`config.mk`:
```
export PLATFORM = asap7
export DESIGN_NAME = pending_encoder
export DESIGN_NICKNAME = d
export VERILOG_FILES = /design/src/rtl/pending_encoder_pkg.sv /design/src/rtl/pending_encoder_prio_encoder.sv /design/src/rtl/pending_encoder.sv
export SDC_FILE = /design/constraint.sdc
export NUM_CORES = 1
export LEC_CHECK = 0
export ABC_AREA = 1
export BUFFER_PORTS_ARGS = -buffer_cell BUFx2_ASAP7_75t_R
export CELL_PAD_IN_SITES_DETAIL_PLACEMENT = 2
export CELL_PAD_IN_SITES_GLOBAL_PLACEMENT = 2
export CORE_MARGIN = 2
export CORE_UTILIZATION = 35
export CORNER = TC
export CTS_CLUSTER_SIZE = 28
export DETAILED_ROUTE_END_ITERATION = 8
export GPL_ROUTABILITY_DRIVEN = 0
export GPL_TIMING_DRIVEN = 0
export MAX_ROUTING_LAYER = M5
export PLACE_DENSITY_LB_ADDON = 0.1
export SLEW_MARGIN = 5
export SYNTH_ARGS = -nofsm -noshare
export SYNTH_HDL_FRONTEND = slang
export SYNTH_SLANG_ARGS = --single-unit
```
`constraint.sdc`:
```
# times in ps, capacitances in fF
create_clock -name clk -period 697 [get_ports clk]
set_clock_uncertainty 10 [all_clocks]
set_input_delay 34.85 -clock clk [delete_from_list [all_inputs] [get_ports clk]]
set_output_delay 34.85 -clock clk [all_outputs]
set_load 3 [all_outputs]
```
`src/rtl/pending_encoder_pkg.sv`:
```
// Shared definitions for the pending event encoder.
//   DEFAULT_N / DEFAULT_W : default request width and encoded index width
//   slot_state_t          : occupancy of the single-entry output slot
package pending_encoder_pkg;

  localparam int unsigned DEFAULT_N = 8;
  localparam int unsigned DEFAULT_W = $clog2(DEFAULT_N);

  typedef enum logic {
    SLOT_EMPTY = 1'b0,
    SLOT_FULL  = 1'b1
  } slot_state_t;

endpackage

```
`src/rtl/pending_encoder_prio_encoder.sv`:
```
// Combinational lowest-set-bit encoder.
//   vec_i : N-bit input vector
//   idx_o : index of the lowest set bit of vec_i (0 when vec_i is zero)
//   any_o : high when any bit of vec_i is set
module prio_encoder #(
  parameter int unsigned N = 8,
  parameter int unsigned W = $clog2(N)
) (
  input  logic [N-1:0] vec_i,
  output logic [W-1:0] idx_o,
  output logic         any_o
);

  // Scan from the top down so the last hit is the lowest set bit.
  always_comb begin
    idx_o = '0;
    for (int unsigned i = N; i > 0; i--) begin
      if (vec_i[i-1]) idx_o = W'(i - 1);
    end
  end

  assign any_o = |vec_i;

endmodule

```
`src/rtl/pending_encoder.sv`:
```
// Sequential N:log2(N) priority encoder with a sticky pending register.
//   clk       : rising-edge clock
//   reset_n   : asynchronous active-low reset
//   req       : event pulses, bit i marks event i pending
//   clr_all   : synchronous clear of pending bits, output slot and overflow
//   out_ready : consumer accepts out_idx this cycle
//   out_valid : out_idx holds a valid encoded event
//   out_idx   : binary index of the event in the output slot
//   pending   : pending events not yet moved into the slot
//   overflow  : sticky, an event arrived while its bit was already pending
module pending_encoder
  import pending_encoder_pkg::*;
#(
  parameter int unsigned N = DEFAULT_N,
  parameter int unsigned W = $clog2(N)
) (
  input  logic         clk,
  input  logic         reset_n,
  input  logic [N-1:0] req,
  input  logic         clr_all,
  input  logic         out_ready,
  output logic         out_valid,
  output logic [W-1:0] out_idx,
  output logic [N-1:0] pending,
  output logic         overflow
);

  slot_state_t  slot_q, slot_d;
  logic [N-1:0] pending_q, pending_d;
  logic [W-1:0] out_idx_q, out_idx_d;
  logic         out_valid_q, out_valid_d;
  logic         overflow_q, overflow_d;

  logic [W-1:0] lo_idx;
  logic         lo_any;
  logic         handshake;
  logic         load;
  logic [N-1:0] load_mask;

  prio_encoder #(
    .N (N),
    .W (W)
  ) u_prio (
    .vec_i (pending_q),
    .idx_o (lo_idx),
    .any_o (lo_any)
  );

  assign handshake = out_valid_q & out_ready;
  assign load      = ((slot_q == SLOT_EMPTY) | handshake) & lo_any;
  assign load_mask = load ? (N'(1) << lo_idx) : '0;

  always_comb begin
    slot_d      = slot_q;
    out_valid_d = out_valid_q;
    out_idx_d   = out_idx_q;
    // The loaded bit leaves pending; a same-cycle req on that bit re-arms it.
    pending_d   = (pending_q & ~load_mask) | req;
    overflow_d  = overflow_q | (|(req & pending_q & ~load_mask));

    if (load) begin
      slot_d      = SLOT_FULL;
      out_valid_d = 1'b1;
      out_idx_d   = lo_idx;
    end else if (handshake) begin
      slot_d      = SLOT_EMPTY;
      out_valid_d = 1'b0;
    end

    if (clr_all) begin
      slot_d      = SLOT_EMPTY;
      out_valid_d = 1'b0;
      pending_d   = '0;
      overflow_d  = 1'b0;
    end
  end

  always_ff @(posedge clk or negedge reset_n) begin
    if (!reset_n) begin
      slot_q      <= SLOT_EMPTY;
      out_valid_q <= 1'b0;
      out_idx_q   <= '0;
      pending_q   <= '0;
      overflow_q  <= 1'b0;
    end else begin
      slot_q      <= slot_d;
      out_valid_q <= out_valid_d;
      out_idx_q   <= out_idx_d;
      pending_q   <= pending_d;
      overflow_q  <= overflow_d;
    end
  end

  assign out_valid = out_valid_q;
  assign out_idx   = out_idx_q;
  assign pending   = pending_q;
  assign overflow  = overflow_q;

endmodule

```
Yosys cells after proc, flatten, opt, wreduce, memory -nomap -nowiden

Cells that the tools add are included.

Shift operators: 1
Mux-type cells: 14
Bitwise gates (word level): 10
Reductions and logical operators: 3

Operators by type and width:

| operator            | count |
|---|---|
| $and 8x8->8         | 3 |
| $mux 3              | 8 |
| $mux 8              | 2 |
| $reduce_or 8->1     | 2 |
| $not 8->8           | 1 |
| $or 8x8->8          | 1 |
| $shl 1x3->8 const A | 1 |
| $mux 1              | 4 |
| $reduce_bool 3->1   | 1 |
| $and 1x1->1         | 2 |
| $or 1x1->1          | 2 |
| $not 1->1           | 1 |

Bits in registers: 13
Bits of input ports: 12
Output and inout bits: 13
Word-level logic and storage cells: 32

Depth between registers and ports, before layout

Gate-level depths: netlist of run 1.

Depth in word-level cells: 15
Mapped depth: 11
Depth with buffers taken out: 10

Hierarchy

A second synthesis of run 1 with hierarchy kept.

Cells, all modules: 114
Area, all modules: 14.099 um^2

By module, submodules not included:

| module          | instances | cells each | area each (um^2) | sequential area each (um^2) |
|---|---|---|---|---|
| pending_encoder | 1         | 92         | 12.131           | 4.928 |
| prio_encoder    | 1         | 22         | 1.968            | 0.000 |

Least setup slack after synthesis of run 1

Ideal clock, no wire load.

Path type: register to register
Start: register pending_q[2] (netlist: pending[2])
End: register overflow_q (netlist: overflow)
Setup time: 22.2 ps
Data arrival time: 226.6 ps
Data required time: 664.8 ps
Path slack: 438.2 ps
Cell stages (with the launch flop): 11
Path buffers: 0
Period minus slack after synthesis: 258.8 ps
Cells stage by stage: DFFASRHQNx1 > AND2x4 > NAND2x2 > INVx1 > NAND2x1 > NOR2x2 > AOI21x1 > NAND2x1 > NAND2x1 > NOR2x1 > AOI21x1

Word-level cells in the longest chain between the ends: 10
Elaborated cells on any way between the ends: 13
Those cells by class: shift: 1; mux: 5; bitwise: 5; reduce/logical: 2

Ends and longest elaborated chain:

| item                   | line                               | source |
|---|---|---|
| start, declared        | pending_encoder.sv:29              | `logic [N-1:0] pending_q, pending_d;` |
| start signal, assigned | pending_encoder.sv:89              | `pending_q <= pending_d;` |
| $mux 3 (3 in a row)    | pending_encoder_prio_encoder.sv:18 | `if (vec_i[i-1]) idx_o = W'(i - 1);` |
| $shl 1x3->8            | pending_encoder.sv:51              | `assign load_mask = load ? (N'(1) << lo_idx) : '0;` |
| $mux 8                 | pending_encoder.sv:51              |  |
| $not 8->8              | pending_encoder.sv:59              | `overflow_d = overflow_q \| (\|(req & pending_q & ~load_mask));` |
| $and 8x8->8 (*)        | pending_encoder.sv:59              |  |
| $reduce_or 8->1 (*)    | pending_encoder.sv:59              |  |
| $or 1x1->1 (*)         | pending_encoder.sv:59              |  |
| $mux 1 (*)             | pending_encoder.sv:70              | `if (clr_all) begin` |
| via overflow_d         | pending_encoder.sv:32              | `logic overflow_q, overflow_d;` |
| end signal, assigned   | pending_encoder.sv:90              | `overflow_q <= overflow_d;` |
| end, declared          | pending_encoder.sv:32              |  |

The timed path passes the listed nets; every way through them passes the cells marked *.
A chain may end at the register's enable or synchronous reset.

Worst setup path in the final report of run 1

Same ends and word-level chain as after synthesis.

==> results.yml, run 1 <==
routing:
  wl_um: 307
  vias: 978
  drt_pass1_iterations: 3
  wl_per_cell_um: 1.63
  viasPerCell: 5.20
  drtIter0Drc: 15
  drc: 0
  final_antenna_net_count: 0
cts:
  path_clk_slew_ps: 25
  clockBufferDepth: 2
  clk_latency_ps: 44
  cts_root_buffer: "BUFx2"
  cts_max_level: 1
  cts_made_buffers: 3
  cts_tree: "done"
  postCtsSetupBuffers: 0
  cts.sinks: 13
power_and_ir_drop:
  powerDensity_nw_per_um2: 3680
  vdd_drop_max_mv: 0.698
  leakage_nw: 10.5
  total_power_mw: 0.0624
finish:
  area_delta_synth_final_pct: 33.8
  antenna_cells: 0
  layout.nets: 159
  final_cell_area_um2: 17.0
  drive_gt1_share_pct: 36.3
  utilization_pct: 50.4
timing:
  min_period_ps: 282
  slew_violations: 0
  tns_ps: 0
  holdWs_ps: 4.49
  fmax_mhz: 3550
  maxSlewHeadroom_pct: 81.1
  finalCritPeriodShare_pct: 40.5
  hold_viol: 0
  tightest_slew_ps: 60.4
  rsz0062_at_grt: "false"
  setup_viol: 0
setup_path:
  path_max_fanout: 4
  critical_path_class: "reg -> reg"
  reg2reg_setup_slack_ps: 415
  startpoint_type: "flip-flop"
  end_kind: "flip-flop"
  r2r-end: "overflow$_DFF_PN0_"
  rr_worst_depth: 10
  arrival_ps: 299
  cp.required_ps: 714
  reg2reg_from: "pending[2]$_DFF_PN0_"
worst_hold_path:
  min_path_cells: 2
  holdPathEnd: "pending[1]$_DFF_PN0_"
  hp-start: "req[1]"
  holdCritPathClass: "in -> reg"
die:
  die_area_um2: 100
  std_cell_rows: 21
  initial_core_util_pct: 37.7
  io_pins: 25
  coreArea_um2: 33.7
  fp.dieW_um: 10.0
  die_height_um: 10.0
placement:
  place_hpwl_um: 262
  placed_area_um2: 16.2
  io_buffers: 24
synth:
  syn_area_um2: 12.7
  yosysUniqueCellTypes: 17
  ys_seq_elements: 13
  syn_inst: 101
  ys_warn_count: 1
  syn_avg_cell_area_um2: 0.126
  synth.yosys.seq_area_share_pct: 38.9
global_route:
  grt_max_degree: 14
  grt_pass1_wl_um: 485
  grt_pass1_vias: 1003
  grt-ovfl-total: 0
  grt_usage_pct: 5.08
run:
  cap_violations: 0
outcome:
  status: "completed"
kinds of logic (layout without fill, tap and decap cells):
family                 after synthesis  in the layout  share of synthesized area (%)
AND/OR/NAND/NOR                     32             32                           25.4
AO/OA/AOI/OAI                       30             30                           25.5
buffers and inverters               25             58                           9.89
flip-flops                          13             13                           38.9
other                                1             13                          0.345
synthesized netlist by cell type:
cell	count	area share [%]
AND2x2	3	2.1
AND2x4	2	2.3
AND3x1	1	0.69
AO21x1	6	4.1
AOI21x1	11	10
BUFx6f	1	1.1
DFFASRHQNx1	13	39
INVx1	20	6.9
INVx2	4	1.8
NAND2x1	10	6.9
NAND2x2	3	3.4
NOR2x1	11	7.6
NOR2x2	1	1.1
NOR3x1	1	1.3
OA21x2	6	4.8
OAI21x1	7	6.4
TIEHIx1	1	0.34
timing repair:
item,4_1_cts,5_1_grt
gates resized for setup,0,0
hold endpoints to repair,16,2
hold buffers,3,2
layout make-up:
type                    instances  area [µm²]
plain buffers                   1       0.146
clock buffers                   4       0.423
fillers                       271        16.7
inverters                      24        1.11
multi-input cells              62        6.46
flip-flops and latches         13        4.93
well taps                      42        1.22
tie cells                      13       0.569
repair buffers                 29        2.11
state kept, by name, indices dropped and copies added (netlist names):
signal / count
pending: 8
out_idx: 3
overflow: 1
out_valid: 1
placed cells by master (no fill, tap or decap):
master	count
AND2x2	3
AND2x4	2
AND3x1	1
AO21x1	6
AOI21x1	11
BUFx10	1
BUFx2	32
BUFx6f	1
DFFASRHQNx1	13
INVx1	20
INVx2	4
NAND2x1	10
NAND2x2	3
NOR2x1	11
NOR2x2	1
NOR3x1	1
OA21x2	6
OAI21x1	7
TIEHIx1	13
worst max-delay path by stage:
| stage | start | end | slack, ps |
|---|---|---|---|
| after floorplan | pending[2]$_DFF_PN0_ | overflow$_DFF_PN0_ | 438 |
| after global placement | pending[2]$_DFF_PN0_ | overflow$_DFF_PN0_ | 419 |
| after detailed placement | pending[2]$_DFF_PN0_ | overflow$_DFF_PN0_ | 414 |
| after CTS | pending[2]$_DFF_PN0_ | overflow$_DFF_PN0_ | 414 |
| after global routing | pending[2]$_DFF_PN0_ | overflow$_DFF_PN0_ | 406 |
| final | pending[2]$_DFF_PN0_ | overflow$_DFF_PN0_ | 415 |
stage by stage:
stage	worst slack, ps	std cells
final	415	188
after detailed placement	414	179
after global placement	419	179
after floorplan	438	113
after CTS	414	186
after global routing	406	188
worst max-delay path, cell delays in order, from the launching register on:
cell and delay (ps):
DFFASRHQNx1 81, AND2x4 37, NAND2x2 15, INVx1 11
NAND2x1 18, NOR2x2 15, AOI21x1 18, NAND2x1 15
NAND2x1 15, NOR2x1 15, AOI21x1 14
layer usage:
metal / global-route usage (%) / wire length, µm
M5: 1.87 / 20
M4: 2.39 / 29
M6: - / 0
M2: 6.84 / 106
M3: 7.98 / 150
M7: - / 0
where the power goes:
part	total [mW]	internal (mW)	leakage, nW	switching, mW
registers	0.0207	0.0189	2.18	0.00173
logic	0.0233	0.00905	7.82	0.0143
clock network	0.0184	0.0104	0.512	0.00800
total	0.0624	0.0384	10.5	0.0240
No activity file was read; power rests on OpenSTA's default activity.
==> run 2: changes to the inputs <==
Settings changed: CORE_UTILIZATION 35 to 33.
Clock period 697 ps to 263 ps, I/O delays scaled along.
==> run 2 against run 1 <==
Combinational power grew to 3.2 times the previous value. Critical endpoint unchanged. Sequential power grew to 2.6 times the previous value. Utilization grew 2.3 points. Worst hold slack gained 1.1 ps. Largest cell class unchanged.
==> results.yml, run 2 (synthesized netlist as in run 1, its figures left out) <==
run:
  cap_violations: 0
routing:
  wl_per_cell_um: 1.86
  drt_pass1_iterations: 2
  drt-m2-wl_um: 137
  vias: 1116
  final_antenna_net_count: 0
  viasPerCell: 5.14
  wl_um: 403
  drc: 0
  drtIter0Drc: 7
  highest_layer: "M5"
  wl_m4_um: 33
  wl_m3_um: 210
placement:
  dp_slack_ps: -18.7
  post-place-cells: 181
  placed_area_um2: 16.2
  place_hpwl_um: 272
  io_buffers: 24
timing:
  rsz0062_at_grt: "true"
  hold_viol: 0
  slew_violations: 0
  fmax_mhz: 3810
  tightest_slew_ps: 62.2
  tns_ps: 0
  finalCritPeriodShare_pct: 99.9
  worst_slack_ps: 0.317
  maxSlewHeadroom_pct: 80.5
  holdWs_ps: 5.57
  setup_viol: 0
  min_period_ps: 263
worst_hold_path:
  holdCritPathClass: "in -> async"
cts:
  clk_latency_ps: 42
  cts_made_buffers: 3
  cts_tree: "done"
  cts.sinks: 13
  cts_root_buffer: "BUFx2"
  cts_max_level: 1
  clockBufferDepth: 2
  path_clk_slew_ps: 26
finish:
  utilization_pct: 52.7
  drive_gt1_share_pct: 46.8
  layout.nets: 186
  antenna_cells: 0
  final_cell_mix: "BUFx2, INVx1, DFFASRHQNx1, TIEHIx1"
  final_common_cell: "BUFx2"
  final_cell_count_no_fill: 217
  area_delta_synth_final_pct: 50.5
  largest_register_ff_count: 8
  fillers: 300
  final_cell_area_um2: 19.1
setup_path:
  startpoint_type: "flip-flop"
  cp.required_ps: 278
  critPathLaunch: "pending[2]$_DFF_PN0_"
  r2r-end: "overflow$_DFF_PN0_"
  arrival_ps: 278
  reg2reg_from: "pending[2]$_DFF_PN0_"
  end_kind: "flip-flop"
  rr_worst_depth: 10
  reg2reg_setup_slack_ps: 0.3
  critical_path_class: "reg -> reg"
  path_max_fanout: 4
die:
  io_pins: 25
  fp.dieW_um: 10.2
  die_height_um: 10.2
  coreArea_um2: 36.2
  initial_core_util_pct: 35.0
  die_area_um2: 104
  std_cell_rows: 22
power_and_ir_drop:
  vdd_drop_max_mv: 1.70
  total_power_mw: 0.163
  leakage_nw: 12.7
  powerDensity_nw_per_um2: 8540
global_route:
  grt_usage_pct: 6.45
  grt_pass1_vias: 1217
  grt-ovfl-total: 0
  grt_max_degree: 14
  grt_pass1_wl_um: 600
outcome:
  status: "completed"
## run 2: changes by cell type in the layout (fill, tap and decap cells not counted), sizes merged
cell,before,now
BUF,34,61
## run 2: layer usage
metal	global-route usage, %	up-vias
M7	-	-
M6	-	0
M5	2.10	0
M4	2.96	17
M3	10.7	47
M2	8.28	613
M1	-	439
## run 2: final cells by class
cell class | instances | area [µm²] | share of cell area [%]
timing repair buffer | 56 | 4.24 | 22.2
tie | 13 | 0.569 | 2.98
tap | 44 | 1.28 | 6.72
buffer | 1 | 0.146 | 0.764
inverter | 24 | 1.11 | 5.81
clock buffer | 4 | 0.292 | 1.53
sequential | 13 | 4.93 | 25.8
multi-input combinational | 62 | 6.52 | 34.1
## run 2: worst max-delay path, cell delays in order, from the launching register on
cell and delay, ps:
DFFASRHQNx1 70, AND2x4 32, NAND2x2 15, INVx1 10
NAND2x1 18, NOR2x2 15, AOI21x1 19, NAND2x1 14
NAND2x1 14, NOR2x1 14, AOI21x1 14
## run 2: timing repair
item	CTS	global route
resized for setup	1	0
setup buffers	10	1
pin swaps	1	0
hold buffers	20	1
gates cloned	0	0
hold endpoints to repair	23	1
endpoints found under the setup margin	2	1
## run 2: power by group
group	total, mW	internal [mW]	switching, mW	leakage, nW
sequential	0.0536	0.0502	0.00345	2.18
clock	0.0351	0.0154	0.0197	0.273
combinational	0.0744	0.0316	0.0428	10.3
## run 2: worst max path at each step
stage	endpoint	slack, ps
after CTS	overflow$_DFF_PN0_	0.7
after floorplan	overflow$_DFF_PN0_	4
after global placement	overflow$_DFF_PN0_	-16
after detailed placement	overflow$_DFF_PN0_	-19
final	overflow$_DFF_PN0_	0.3
after global routing	overflow$_DFF_PN0_	-10
==> run 3: changes to the inputs <==
Settings changed: CORE_UTILIZATION 33 to 35, GPL_ROUTABILITY_DRIVEN 0 to not set.
Clock period 263 ps to 310 ps, I/O delays scaled along.
==> run 3 against run 2 <==
Worst hold slack worse by 3.0 ps. Sequential power decreased by 13%. Utilization is 0.55 points higher. Critical path type unchanged. Highest routed layer unchanged.
==> results.yml, run 3 (synthesized netlist as in run 1, its figures left out) <==
global_route:
  grt_pass1_vias: 1097
  grt_usage_pct: 6.22
  grt-ovfl-total: 0
  grt_pass1_wl_um: 579
  grt_max_degree: 14
routing:
  vias: 1017
  wl_um: 379
  wl_per_cell_um: 1.89
  wl_m4_um: 27
  wl_m3_um: 200
  drt-m2-wl_um: 133
  viasPerCell: 5.06
  drt_pass1_iterations: 2
  drc: 0
  drtIter0Drc: 23
  final_antenna_net_count: 0
power_and_ir_drop:
  powerDensity_nw_per_um2: 8060
  swShare_pct: 38.8
  internal-power_mw: 0.0884
  p_sw_mw: 0.0560
  leakage_nw: 11.4
  power_frac_clock_pct: 28.9
  seq_power_share_pct: 32.2
  p_comb_share_pct: 38.9
  vdd_drop_max_mv: 1.67
finish:
  drive_gt1_share_pct: 41.5
  antenna_cells: 0
  fillers: 267
  final_cell_mix: "BUFx2, INVx1, DFFASRHQNx1, TIEHIx1"
  final_cell_area_um2: 17.9
  final_common_cell: "BUFx2"
  area_delta_synth_final_pct: 41.3
  layout.nets: 172
  largest_register_ff_count: 8
setup_path:
  path_max_fanout: 4
  r2r-end: "overflow$_DFF_PN0_"
  cp.required_ps: 328
  max_stage_delay_ps: 82
  startpoint_type: "flip-flop"
  end_kind: "flip-flop"
  slowest_stage: "DFFASRHQNx1"
  reg2reg_from: "pending[2]$_DFF_PN0_"
  critical_path_class: "reg -> reg"
  cp_top_family: "simple AND/OR/NAND/NOR gates"
  cp_common_cell: "NAND2x1"
  worstSetupEndpoint: "overflow$_DFF_PN0_"
  worst-path-stages: 10
  reg2reg_setup_slack_ps: 26
  path_cells: "AND2x4, NAND2x2, INVx1, NAND2x1, NOR2x2, AOI21x1, NAND2x1, NAND2x1, NOR2x1, AOI21x1"
  critPathLaunch: "pending[2]$_DFF_PN0_"
  path_buf_inv: 1
  rr_worst_depth: 10
  arrival_ps: 301
timing:
  fmax_mhz: 3520
  rsz0062_at_grt: "false"
  slew_violations: 0
  min_period_ps: 284
  tightest_slew_ps: 60.4
  maxSlewHeadroom_pct: 81.1
  setup_viol: 0
  tns_ps: 0
  hold_viol: 0
  holdWs_ps: 2.61
  finalCritPeriodShare_pct: 91.5
die:
  fp.dieW_um: 10.0
  initial_core_util_pct: 37.7
  die_area_um2: 100
  std_cell_rows: 21
  io_pins: 25
  die_height_um: 10.0
  coreArea_um2: 33.7
cts:
  cts.sinks: 13
  cts_root_buffer: "BUFx2"
  cts_max_level: 1
  path_clk_slew_ps: 25
  clockBufferDepth: 2
  cts_made_buffers: 3
  clk_latency_ps: 45
  cts_tree: "done"
placement:
  placed_area_um2: 16.2
  place_hpwl_um: 262
  place.gp.congestion: 0.542
  io_buffers: 24
outcome:
  status: "completed"
run:
  cap_violations: 0
worst_hold_path:
  holdCritPathClass: "in -> reg"
-- run 3: power groups by stage --
stage | clock network, mW | registers [mW] | logic [mW]
after detailed placement | 0 | 0.0477 | 0.0520
after global routing | 0.0439 | 0.0469 | 0.0593
after floorplan | 0 | 0.0472 | 0.0386
after global placement | 0 | 0.0476 | 0.0511
final | 0.0417 | 0.0465 | 0.0562
after CTS | 0.0419 | 0.0465 | 0.0556
-- run 3: how the worst min path moves through the flow --
stage	startpoint	to	cells past startpoint
finish	req[3]	pending[3]$_DFF_PN0_	3
global route	req[2]	pending[2]$_DFF_PN0_	3
CTS	req[1]	pending[1]$_DFF_PN0_	3
detailed placement	reset_n	pending[4]$_DFF_PN0_	1
global placement	reset_n	overflow$_DFF_PN0_	1
floorplan	reset_n	out_idx[0]$_DFFE_PN0P_	0
-- run 3: worst reg2reg max path: cells and delay by family (launching register included) --
| family | cells | stage delay, ps |
|---|---|---|
| buf+inv | 1 | 11 |
| simple gates | 7 | 132 |
| flops | 1 | 82 |
| compound gates | 2 | 34 |
-- run 3: timing repair --
action	CTS	global route
endpoints found under the hold margin	23	2
setup buffers	0	0
hold buffers	16	2
resized for setup	0	0
-- run 3: metrics by stage --
stage,util (%),total power [mW],cells,setup WS (ps)
3_3_place_gp,48.1,0.0987,179,31.5
3_5_place_dp,48.1,0.0997,179,27.0
6_report,53.2,0.144,201,26.3
4_1_cts,52.8,0.144,199,27.6
2_1_floorplan,-,0.0858,113,51.2
5_1_grt,53.2,0.150,201,15.5
-- run 3: layout make-up --
type	instances	area (µm²)	share of cell area, %
Buffer	1	0.146	0.814
Clock buffer	4	0.423	2.36
Inverter	24	1.11	6.18
Multi-Input combinational cell	62	6.46	36.0
Sequential cell	13	4.93	27.5
Tap cell	42	1.22	6.83
Tie cell	13	0.569	3.17
Timing Repair Buffer	42	3.06	17.1
-- run 3: metal layers --
| metal | global-route usage, % | vias to the layer above | part of all wire (%) |
|---|---|---|---|
| M4 | 2.23 | 18 | 7.1 |
| M6 | - | 0 | 0 |
| M2 | 8.45 | 545 | 35 |
| M7 | - | - | 0 |
| M5 | 1.87 | 0 | 4.7 |
| M1 | - | 411 | - |
| M3 | 10.5 | 43 | 53 |
